<file path="src/rtl/uart_rx_bcd_parser.sv">
// -----------------------------------------------------------------------------
// uart_rx_bcd_parser
//
// Purpose:
//   8N1 UART receiver feeding a line parser. The parser collects up to eight
//   ASCII decimal digits into a packed-BCD number. A CR or LF ends the line.
//   A well-formed line is published on value/ndigits with value_strobe.
//   A malformed line is rejected with parse_err when its terminator arrives.
//   Malformed means: a non-digit character, more than eight digits, or a
//   framing error.
//
// Ports:
//   clk          in   system clock; all state changes on its rising edge
//   reset_n      in   asynchronous active-low reset
//   serial_rx    in   asynchronous UART line, 8N1, idles high
//   rx_data      out  [7:0]  last correctly framed byte
//   rx_strobe    out  one-cycle pulse; rx_data is updated in this cycle
//   frame_err    out  one-cycle pulse; the stop bit was sampled low
//   value        out  [31:0] last accepted number, 8 packed BCD digits,
//                     least significant digit in [3:0]
//   ndigits      out  [3:0]  digit count of value (1..8)
//   value_strobe out  one-cycle pulse; value/ndigits are updated in this cycle
//   parse_err    out  one-cycle pulse; a malformed line was rejected
//
// Parameters:
//   CLKS_PER_BIT clk cycles per UART bit (104 = 12 MHz / 115200 baud)
// -----------------------------------------------------------------------------
module uart_rx_bcd_parser #(
  parameter int CLKS_PER_BIT = 104
) (
  input  logic        clk,
  input  logic        reset_n,
  input  logic        serial_rx,
  output logic [7:0]  rx_data,
  output logic        rx_strobe,
  output logic        frame_err,
  output logic [31:0] value,
  output logic [3:0]  ndigits,
  output logic        value_strobe,
  output logic        parse_err
);

  // The counter only ever needs to reach CLKS_PER_BIT-1.
  localparam int CNT_W = (CLKS_PER_BIT > 2) ? $clog2(CLKS_PER_BIT) : 1;
  localparam logic [CNT_W-1:0] HALF_CNT = CNT_W'(CLKS_PER_BIT / 2 - 1);
  localparam logic [CNT_W-1:0] FULL_CNT = CNT_W'(CLKS_PER_BIT - 1);

  localparam logic [7:0] ASCII_0  = 8'h30;
  localparam logic [7:0] ASCII_9  = 8'h39;
  localparam logic [7:0] ASCII_CR = 8'h0D;
  localparam logic [7:0] ASCII_LF = 8'h0A;

  typedef enum logic [2:0] {
    RX_IDLE,
    RX_START,
    RX_DATA,
    RX_STOP,
    RX_WAIT_HIGH
  } rx_state_t;

  typedef enum logic {
    P_ACC,
    P_DISCARD
  } p_state_t;

  // ---------------------------------------------------------------------------
  // Receiver state
  // ---------------------------------------------------------------------------
  logic [1:0]       sync_q;
  rx_state_t        rx_state_q;
  logic [CNT_W-1:0] cnt_q;
  logic [2:0]       bit_idx_q;
  logic [7:0]       shift_q;
  logic [7:0]       rx_data_q;
  logic             rx_strobe_q;
  logic             frame_err_q;
  logic             line;

  // Only the second synchronizer flop is used, so metastability never reaches
  // the FSM.
  assign line = sync_q[1];

  always_ff @(posedge clk or negedge reset_n) begin
    if (!reset_n) begin
      sync_q      <= 2'b11;
      rx_state_q  <= RX_IDLE;
      cnt_q       <= '0;
      bit_idx_q   <= '0;
      shift_q     <= '0;
      rx_data_q   <= '0;
      rx_strobe_q <= 1'b0;
      frame_err_q <= 1'b0;
    end else begin
      sync_q      <= {sync_q[0], serial_rx};
      rx_strobe_q <= 1'b0;
      frame_err_q <= 1'b0;

      case (rx_state_q)
        RX_IDLE: begin
          cnt_q <= '0;
          if (!line) begin
            rx_state_q <= RX_START;
          end
        end

        // Check the line again at mid-start-bit. A line that is already high
        // again was only a glitch. This check also aligns every later sample
        // with the centre of its bit.
        RX_START: begin
          if (cnt_q == HALF_CNT) begin
            cnt_q     <= '0;
            bit_idx_q <= '0;
            if (line) begin
              rx_state_q <= RX_IDLE;
            end else begin
              rx_state_q <= RX_DATA;
            end
          end else begin
            cnt_q <= cnt_q + 1'b1;
          end
        end

        // LSB arrives first, so shift in from the top.
        RX_DATA: begin
          if (cnt_q == FULL_CNT) begin
            cnt_q   <= '0;
            shift_q <= {line, shift_q[7:1]};
            if (bit_idx_q == 3'd7) begin
              rx_state_q <= RX_STOP;
            end else begin
              bit_idx_q <= bit_idx_q + 1'b1;
            end
          end else begin
            cnt_q <= cnt_q + 1'b1;
          end
        end

        RX_STOP: begin
          if (cnt_q == FULL_CNT) begin
            cnt_q <= '0;
            if (line) begin
              rx_data_q   <= shift_q;
              rx_strobe_q <= 1'b1;
              rx_state_q  <= RX_IDLE;
            end else begin
              frame_err_q <= 1'b1;
              rx_state_q  <= RX_WAIT_HIGH;
            end
          end else begin
            cnt_q <= cnt_q + 1'b1;
          end
        end

        // A break (line held low) must not be read as a run of zero bytes.
        RX_WAIT_HIGH: begin
          cnt_q <= '0;
          if (line) begin
            rx_state_q <= RX_IDLE;
          end
        end

        default: begin
          rx_state_q <= RX_IDLE;
        end
      endcase
    end
  end

  assign rx_data   = rx_data_q;
  assign rx_strobe = rx_strobe_q;
  assign frame_err = frame_err_q;

  // ---------------------------------------------------------------------------
  // Parser: consumes the registered receiver pulses, adds one cycle of latency
  // ---------------------------------------------------------------------------
  p_state_t    p_state_q;
  logic [31:0] acc_q;
  logic [31:0] acc_d;
  logic [3:0]  dcnt_q;
  logic [31:0] value_q;
  logic [3:0]  ndigits_q;
  logic        value_strobe_q;
  logic        parse_err_q;
  logic        is_digit;
  logic        is_term;

  // rx_data_q already holds the new byte in the rx_strobe cycle.
  assign is_digit = (rx_data_q >= ASCII_0) && (rx_data_q <= ASCII_9);
  assign is_term  = (rx_data_q == ASCII_CR) || (rx_data_q == ASCII_LF);
  assign acc_d    = {acc_q[27:0], rx_data_q[3:0]};

  always_ff @(posedge clk or negedge reset_n) begin
    if (!reset_n) begin
      p_state_q      <= P_ACC;
      acc_q          <= '0;
      dcnt_q         <= '0;
      value_q        <= '0;
      ndigits_q      <= '0;
      value_strobe_q <= 1'b0;
      parse_err_q    <= 1'b0;
    end else begin
      value_strobe_q <= 1'b0;
      parse_err_q    <= 1'b0;

      if (frame_err_q) begin
        // A corrupted byte poisons the whole line.
        p_state_q <= P_DISCARD;
      end else if (rx_strobe_q) begin
        case (p_state_q)
          P_ACC: begin
            if (is_digit) begin
              if (dcnt_q < 4'd8) begin
                acc_q  <= acc_d;
                dcnt_q <= dcnt_q + 1'b1;
              end else begin
                p_state_q <= P_DISCARD;
              end
            end else if (is_term) begin
              // An empty line (e.g. the LF of a CR LF pair) is ignored.
              if (dcnt_q != 4'd0) begin
                value_q        <= acc_q;
                ndigits_q      <= dcnt_q;
                value_strobe_q <= 1'b1;
                acc_q          <= '0;
                dcnt_q         <= '0;
              end
            end else begin
              p_state_q <= P_DISCARD;
            end
          end

          P_DISCARD: begin
            if (is_term) begin
              parse_err_q <= 1'b1;
              acc_q       <= '0;
              dcnt_q      <= '0;
              p_state_q   <= P_ACC;
            end
          end

          default: begin
            p_state_q <= P_ACC;
          end
        endcase
      end
    end
  end

  assign value        = value_q;
  assign ndigits      = ndigits_q;
  assign value_strobe = value_strobe_q;
  assign parse_err    = parse_err_q;

endmodule
</file>
<file path="config.mk">
export PLATFORM = ihp-sg13g2
export DESIGN_NAME = uart_rx_bcd_parser
export DESIGN_NICKNAME = d
export VERILOG_FILES = /design/src/rtl/uart_rx_bcd_parser.sv
export SDC_FILE = /design/constraint.sdc
export NUM_CORES = 1
export LEC_CHECK = 0
export ABC_AREA = 1
export CORE_MARGIN = 20
export CORE_UTILIZATION = 45
export CTS_BUF_LIST = sg13g2_buf_8
export DETAILED_ROUTE_END_ITERATION = 10
export DONT_BUFFER_PORTS = 1
export PLACE_DENSITY = 0.63
export SYNTH_ARGS = -nofsm -noshare
export SYNTH_HDL_FRONTEND = slang
export SYNTH_SLANG_ARGS = --single-unit
</file>
<file path="constraint.sdc">
create_clock -name clk -period 1.59 [get_ports clk]
set_input_delay 0.0795 -clock clk [delete_from_list [all_inputs] [get_ports clk]]
set_output_delay 0.0795 -clock clk [all_outputs]
set_load 0.01 [all_outputs]
</file>
==> reports/metrics.cfg, run 1 <==
[global_route]
grt_pass1_vias=3705
grt_max_degree=104
gr-usage-all-layers=0.0575
grt_pass1_wl_um=23000
antenna_found_initial=0
gr-total-overflow=0

[cts]
path_clk_slew_ps=30
htree_levels=4
cts_buffers=17
cts_buffer_depth=2
root_buffer=buf_8
clock-sinks=108
clk_latency_ps=230
cts_tree=done

[logic_synthesis]
synth_mux_area_frac=0
seq_area_frac_synth=0.560
synth_common_cells=dfrbpq_1, nand2_1, nand2_2
synthXorXnorAreaFrac=0.00307
synth_area_leaders=dfrbpq_1, nand2_2, nand2_1
synth_comb_area_leader=simple AND/OR/NAND/NOR gates
synth_top_area_share=0.560
ys_warn_count=1
synth-compound-area-share=0.0649
synth_most_common_cell=dfrbpq_1
synth_nets=571
synthesis.area_mm2=0.00945
synth_area_leader_cell=dfrbpq_1
syn_avg_cell_area_um2=16.6
synth-main-ff-cell=dfrbpq_1
synth_cell_type_count=24
synth-simple-area-share=0.271
netlist_instances=568
synth-seq-cells=108

[timing]
timing.final.crit_share=0.874
clock_skew_ps=12.8
drv_slew=0
tightest_slew_ps=286
setup_viol=0
slew_headroom=0.886
drv_fanout=1
fin_setup_tns_ps=0
rsz0062_at_grt=no
post-route-min-period_ps=1390
finalHoldViolCount=22
fmax_mhz=719
holdWs_ps=-35.5

[critical_path]
r2r_cells=12
crit_type=reg -> reg
timing.rr.end=acc_q[22]
worst_setup_path_end_kind=flop
crit_fanout=8
critPathRequiredTime_ps=1700
r2r_slack_ps=200
critPathArrivalTime_ps=1500
setup.worst_path.start_class=flop
reg2reg_from=rx_data[4]

[die]
core_area_mm2=0.0202
ios=51
start_util=0.467
rows=37
tap_cells=0
die_w_um=185
dieArea_mm2=0.0342
die_y_um=185

[power_and_ir_drop]
ir_drop_mv=11.3
leakagePower_nw=700
powerDensity_mw_per_mm2=572

[drt]
routed_wl_um=14000
wl_per_cell_um=23.1
firstDrtPassIters=4
drcViolationCount=0
avgViaCountPerCell=5.88
num_vias=3571
drtAntennaViolNets=0
dr.first_iter.drc_count=153

[layout]
drive_gt1_frac=0.185
instances_no_fill=607
n_fill_cell=1172
final_cell_area_mm2=0.00971
multi_input_area_mm2=0.00320
layout.area.seq_mm2=0.00529
syn_to_final_growth_pct=2.82
fin_nets=608
diodes=0

[placed_design]
place_inst=583
port_buffers=0
postPlaceCellArea_mm2=0.00924
dpl.hpwl_um=10200
gp_congestion=0.488

[flow_run]
maxCapViolCount=0

[outcome]
status=finished with violations
violations=negative hold slack, max-fanout violations

[worst_hold_path]
worstHoldPathType=in -> async

[where the power goes]
| group | switching [W] | total (W) | internal (W) |
|---|---|---|---|
| clock network | 0.000642 | 0.00143 | 0.000787 |
| logic | 0.000191 | 0.000297 | 0.000106 |
| registers | 0.0000468 | 0.00382 | 0.00378 |
[layout by cell type, fill, tap and decap left out, types with 6 or more instances in the layout]
| master | count |
|---|---|
| nand3_1 | 47 |
| nor3_1 | 13 |
| buf_1 | 30 |
| nor2_1 | 58 |
| buf_2 | 8 |
| nor2_2 | 6 |
| o21ai_1 | 57 |
| buf_8 | 17 |
| nand2_1 | 89 |
| a21oi_1 | 9 |
| nand2_2 | 70 |
| inv_1 | 69 |
| dfrbpq_1 | 108 |
[worst max-delay path: stages, from the launching register on]
cell and delay [ps]:
dfrbpq_1 240, nand2_2 70, inv_1 40, nand2_2 40, nor2_2 90, nand2_2 140, inv_4 40, nor2_2 30
nor2_2 80, buf_2 150, buf_1 170, nand3_1 120, nand2_2 50
[through the flow]
stage	util	setup slack, ps	total power [W]
floorplan	-	450	0.00410
global placement	0.457	236	0.00414
detailed placement	0.457	185	0.00415
CTS	0.480	166	0.00560
global route	0.481	0.425	0.00573
finish	0.481	200	0.00555
[state kept, by name (all words and copies together) (netlist names), 2 cells and up]
name        count
sync_q          2
shift_q         8
rx_data         8
rx_state_q      3
value          32
ndigits         4
cnt_q           7
acc_q          32
bit_idx_q       3
dcnt_q          4
[routing by layer]
metal	up-vias	track usage	routed length, µm
Metal1	1952	-	-
Metal2	1582	0.145	7740
Metal3	37	0.0908	6110
Metal4	0	0.000399	158
Metal5	-	0	0
[cells by family after synthesis]
kind of cell / count (synthesis)
and+or+nand+nor: 294
AOI/OAI and AO/OA: 67
DFF: 108
xor gates and xnor gates: 2
buffers and inverters: 97
[repair_timing]
action | CTS | global route
hold buffers | 3 | 0
endpoints found under the setup margin | 0 | 5
gates resized for setup | 0 | 2
endpoints found under the hold margin | 4 | 0
setup buffers | 0 | 0
[worst max path at each step]
stage	from	to	slack [ps]	cells past startpoint
CTS	rx_data[4]	acc_q[23]	170	12
finish	rx_data[4]	acc_q[22]	200	12
global route	rx_data[4]	acc_q[26]	0.4	12
global placement	rx_data[4]	acc_q[23]	240	12
floorplan	rx_data[4]	dcnt_q[3]	450	14
detailed placement	rx_data[4]	acc_q[23]	180	12
[cell type report]
type                       count  share of cell area
timing repair buffer          46              0.0424
multi-input combinational    363               0.330
inverter                      69              0.0398
sequential                   108               0.545
clock buffer                  17              0.0413
clock inverter                 4             0.00224
(Power assumes the default switching activity.)
==> inputs of run 2 (changes only) <==
- CORE_MARGIN: 20 -> 22
- PLACE_DENSITY: 0.63 -> 0.66
- SLEW_MARGIN: not set -> 0
- clock period: 1.59 -> 1.2 ns (I/O delays scaled with it)
==> run 2 against run 1 <==
Against the previous run:
- the run ends with negative hold slack, max-fanout violations, negative setup slack unresolved
- maximum frequency rose by 15%
- register-to-register slack got worse by 200 ps
- critical path depth did not move
- sequential share of layout area down 5.0 points
- critical path type unchanged
- largest cell class unchanged
==> reports/metrics.cfg, run 2 (synthesized netlist as in run 1, its figures left out) <==
[outcome]
status=finished with violations
violations=negative hold slack, max-fanout violations, negative setup slack

[cts]
cts_tree=done
clk_latency_ps=230
cts_buffer_depth=2
cts_buffers=17
clock-sinks=108
htree_levels=4
path_clk_slew_ps=30
root_buffer=buf_8

[timing]
timing.final.crit_share=1.00
drv_slew=0
post-route-min-period_ps=1200
slew_headroom=0.893
fin_ws_ps=-4.94
fmax_mhz=830
drv_fanout=1
finalHoldViolCount=84
setup_viol=1
tightest_slew_ps=267
rsz0062_at_grt=yes
holdWs_ps=-48.0
clock_skew_ps=7.19

[drt]
num_vias=3767
drtAntennaViolNets=0
avgViaCountPerCell=5.85
wl_per_cell_um=23.2
drcViolationCount=0
routed_wl_um=14900
dr.first_iter.drc_count=144
firstDrtPassIters=4

[global_route]
grt_pass1_vias=3706
gr-total-overflow=0
grt_max_degree=88
gr-usage-all-layers=0.0559
grt_pass1_wl_um=23300
antenna_found_initial=0

[power_and_ir_drop]
power_w=0.00740
powerDensity_mw_per_mm2=690
leakagePower_nw=696
ir_drop_mv=12.3

[critical_path]
setup.worst_path.start_class=flop
critPathRequiredTime_ps=1320
worst_setup_path_end_kind=flop
crit_buf_inv=3
crit_type=reg -> reg
crit_slowest_cell=dfrbpq_2
crit_chain=nor2_2 -> nand2_2 -> nor2_2 -> nand2_2 -> inv_4 -> nor2_2 -> nor2_2 -> nand2_2 -> buf_4 -> buf_8 -> nand2_2 -> nand2_2
crit_fanout=8
critPathTopFamily=simple AND/OR/NAND/NOR gates
cp_common_cell=nand2_2
slowest_delay_ps=180
critPathArrivalTime_ps=1320

[die]
start_util=0.455
core_area_mm2=0.0208
dieArea_mm2=0.0357
rows=38
die_w_um=189
tap_cells=0
die_y_um=189
ios=51

[layout]
multi_input_area_mm2=0.00327
mostFrequentLayoutCell=dfrbpq_1
layout_common_cells=dfrbpq_1, nand2_2, nand2_1
final_cell_area_mm2=0.0107
drive_gt1_frac=0.264
n_fill_cell=1139
diodes=0
layout.area.seq_mm2=0.00531
fin_nets=645
syn_to_final_growth_pct=13.6

[placed_design]
post-place-ws_ps=-51.2
postPlaceCellArea_mm2=0.00956
port_buffers=0
dpl.hpwl_um=10500
gp_congestion=0.512

[worst_hold_path]
worstHoldPathType=in -> async

[flow_run]
maxCapViolCount=0

run 2: cell type report:
class / count / area share
flip-flops and latches: 108 / 0.495
repair buffers: 83 / 0.125
clock buffers: 17 / 0.0374
multi-input cells: 363 / 0.305
inverters: 69 / 0.0364
clock inverters: 4 / 0.00203
run 2: where the power goes:
group / switching [W] / internal (W) / total, W
Combinational: 0.000271 / 0.000147 / 0.000418
Clock: 0.000858 / 0.00104 / 0.00190
Sequential: 0.0000708 / 0.00501 / 0.00508
run 2: per-stage QoR:
stage	setup TNS (ps)	utilization	std cells
floorplan	0	-	568
CTS	-80.6	0.484	627
global route	-3760	0.517	644
detailed placement	-827	0.461	603
finish	-4.94	0.517	644
global placement	0	0.461	603
run 2: final timing paths:
| kind | from | endpoint | slack, ps | cells past startpoint |
|---|---|---|---|---|
| worst min-delay path | reset_n | dcnt_q[0] | -50 | 0 |
| worst max register to register | rx_data[7] | acc_q[14] | -5 | 12 |
| worst max-delay path | rx_data[7] | acc_q[14] | -5 | 12 |
| worst min register to register | sync_q[0] | sync_q[1] | 200 | 0 |
| max in group asynchronous | reset_n | sync_q[0] | 440 | 3 |
| min in group clk | sync_q[0] | sync_q[1] | 200 | 0 |
run 2: repair_timing:
action / CTS / global route
gates cloned: 0 / 0
gates resized for setup: 4 / 67
setup endpoints to repair: 59 / 90
hold buffers: 3 / 1
hold endpoints to repair: 23 / 1
pin swaps: 0 / 20
setup buffers: 0 / 12
run 2: routing by layer:
layer	global-route usage	wire length, µm	vias to the layer above
Metal3	0.0878	6350	53
Metal5	0	0	-
Metal2	0.142	8370	1684
Metal4	0	231	0
Metal1	-	-	2030
==> inputs of run 3 (changes only) <==
- CTS_CLUSTER_DIAMETER: not set -> 120
- PLACE_DENSITY: 0.66 -> 0.67
==> run 3 against run 2 <==
Against the previous run:
- count of clock-buffer cells in the layout unchanged
- critical path type unchanged
- flip-flop and latch count unchanged
- core utilization shrank 0.86 points
- design area decreased by 1.7%
- sequential share of layout area increased by 0.78 points
- combinational power rose by 1%
- via count fell by 1.6%
- routed wire length is 2.6% lower
- the run still ends with negative hold slack, max-fanout violations, negative setup slack unresolved
- first-iteration DRC count decreased by 9.7%
- non-clock buffer count down 1
==> reports/metrics.cfg, run 3 (synthesized netlist as in run 1, its figures left out) <==
[die]
die_y_um=189
rows=38
tap_cells=0
start_util=0.455
die_w_um=189
core_area_mm2=0.0208
dieArea_mm2=0.0357
ios=51

[flow_run]
maxCapViolCount=0

[timing]
timing.final.crit_share=1.01
fin_ws_ps=-15.7
drv_fanout=1
rsz0062_at_grt=yes
drv_slew=0
tightest_slew_ps=256
finalHoldViolCount=58
fmax_mhz=823
holdWs_ps=-44.5
post-route-min-period_ps=1220
clock_skew_ps=6.56
setup_viol=32
slew_headroom=0.898

[power_and_ir_drop]
powerDensity_mw_per_mm2=698
ir_drop_mv=16.0
leakagePower_nw=695
power_w=0.00736

[cts]
clk_latency_ps=230
path_clk_slew_ps=30
clock-sinks=108
htree_levels=4
root_buffer=buf_8
cts_buffers=17
cts_buffer_depth=2
cts_tree=done

[layout]
diodes=0
final_cell_area_mm2=0.0105
syn_to_final_growth_pct=11.7
mostFrequentLayoutCell=dfrbpq_1
drive_gt1_frac=0.249
layout_common_cells=dfrbpq_1, nand2_2, nand2_1
fin_nets=644

[placed_design]
port_buffers=0
gp_congestion=0.504
dpl.hpwl_um=10300
postPlaceCellArea_mm2=0.00960

[critical_path]
worst_setup_path_end_kind=flop
critPathRequiredTime_ps=1310
critPathArrivalTime_ps=1330
crit_slowest_cell=dfrbpq_2
setup.worst_path.start_class=flop
crit_type=reg -> reg
crit_chain=nand2_2 -> inv_2 -> nand2_2 -> nor2_2 -> nand2_2 -> inv_4 -> nor2_2 -> nor2_2 -> nand2_2 -> buf_8 -> buf_1 -> nand2_2 -> nand2_2
slowest_delay_ps=200
crit_fanout=6
crit_buf_inv=4
critPathTopFamily=simple AND/OR/NAND/NOR gates
cp_common_cell=nand2_2

[global_route]
grt_max_degree=96
gr-total-overflow=0
antenna_found_initial=0
grt_pass1_vias=3670
gr-usage-all-layers=0.0536
grt_pass1_wl_um=22500

[drt]
avgViaCountPerCell=5.77
dr.first_iter.drc_count=130
drcViolationCount=0
wl_per_cell_um=22.6
num_vias=3708
routed_wl_um=14600
drtAntennaViolNets=0
firstDrtPassIters=4

[outcome]
status=finished with violations
violations=negative hold slack, max-fanout violations, negative setup slack

[worst_hold_path]
worstHoldPathType=in -> async

-- run 3: cell count changes in the layout (fill, tap and decap cells not counted), sizes merged --
| cell | previous run | this run |
|---|---|---|
| dlygate4sd3 | 4 | 7 |
| buf | 96 | 92 |
-- run 3: final cells by class --
type	count	area [µm²]
Timing Repair Buffer	82	1180
Clock inverter	4	21.8
Multi-Input combinational cell	363	3250
Fill cell	1190	10200
Clock buffer	17	401
Sequential cell	108	5300
Inverter	69	390
-- run 3: what timing repair did --
item,CTS,global route
setup buffers,0,12
resized for setup,4,40
pin swaps,0,14
setup endpoints to repair,20,77
hold endpoints to repair,12,1
hold buffers,4,3
-- run 3: report_power, final --
| group | total [W] | switching [W] | internal [W] |
|---|---|---|---|
| Sequential | 0.00506 | 0.0000554 | 0.00501 |
| Combinational | 0.000423 | 0.000269 | 0.000154 |
| Clock | 0.00188 | 0.000833 | 0.00104 |
| Total | 0.00736 | 0.00116 | 0.00620 |
-- run 3: final timing paths --
kind	startpoint	slack, ps	cells past startpoint	to
setup reg to reg	rx_data[4]	-20	13	acc_q[3]
max in group asynchronous	reset_n	520	2	cnt_q[4]
hold / removal	reset_n	-40	0	rx_strobe
setup / recovery	rx_data[4]	-20	13	acc_q[3]
hold reg to reg	sync_q[0]	190	0	sync_q[1]
min in group clk	sync_q[0]	190	0	sync_q[1]
-- run 3: stage by stage --
stage | std cells | util | TNS [ps] | setup WS [ps]
5_1_grt | 643 | 0.508 | -5620 | -113
3_3_place_gp | 602 | 0.462 | 0 | 5.62
3_5_place_dp | 602 | 0.462 | -101 | -21.8
4_1_cts | 627 | 0.486 | -10.1 | -10.1
2_1_floorplan | 568 | - | 0 | 59.9
6_report | 643 | 0.508 | -220 | -15.7
-- run 3: layer usage --
layer,wire length (µm),GRT usage,up-vias
Metal5,0,0,-
Metal4,367,0.000626,0
Metal3,6030,0.0814,59
Metal2,8160,0.139,1626
Metal1,-,-,2023
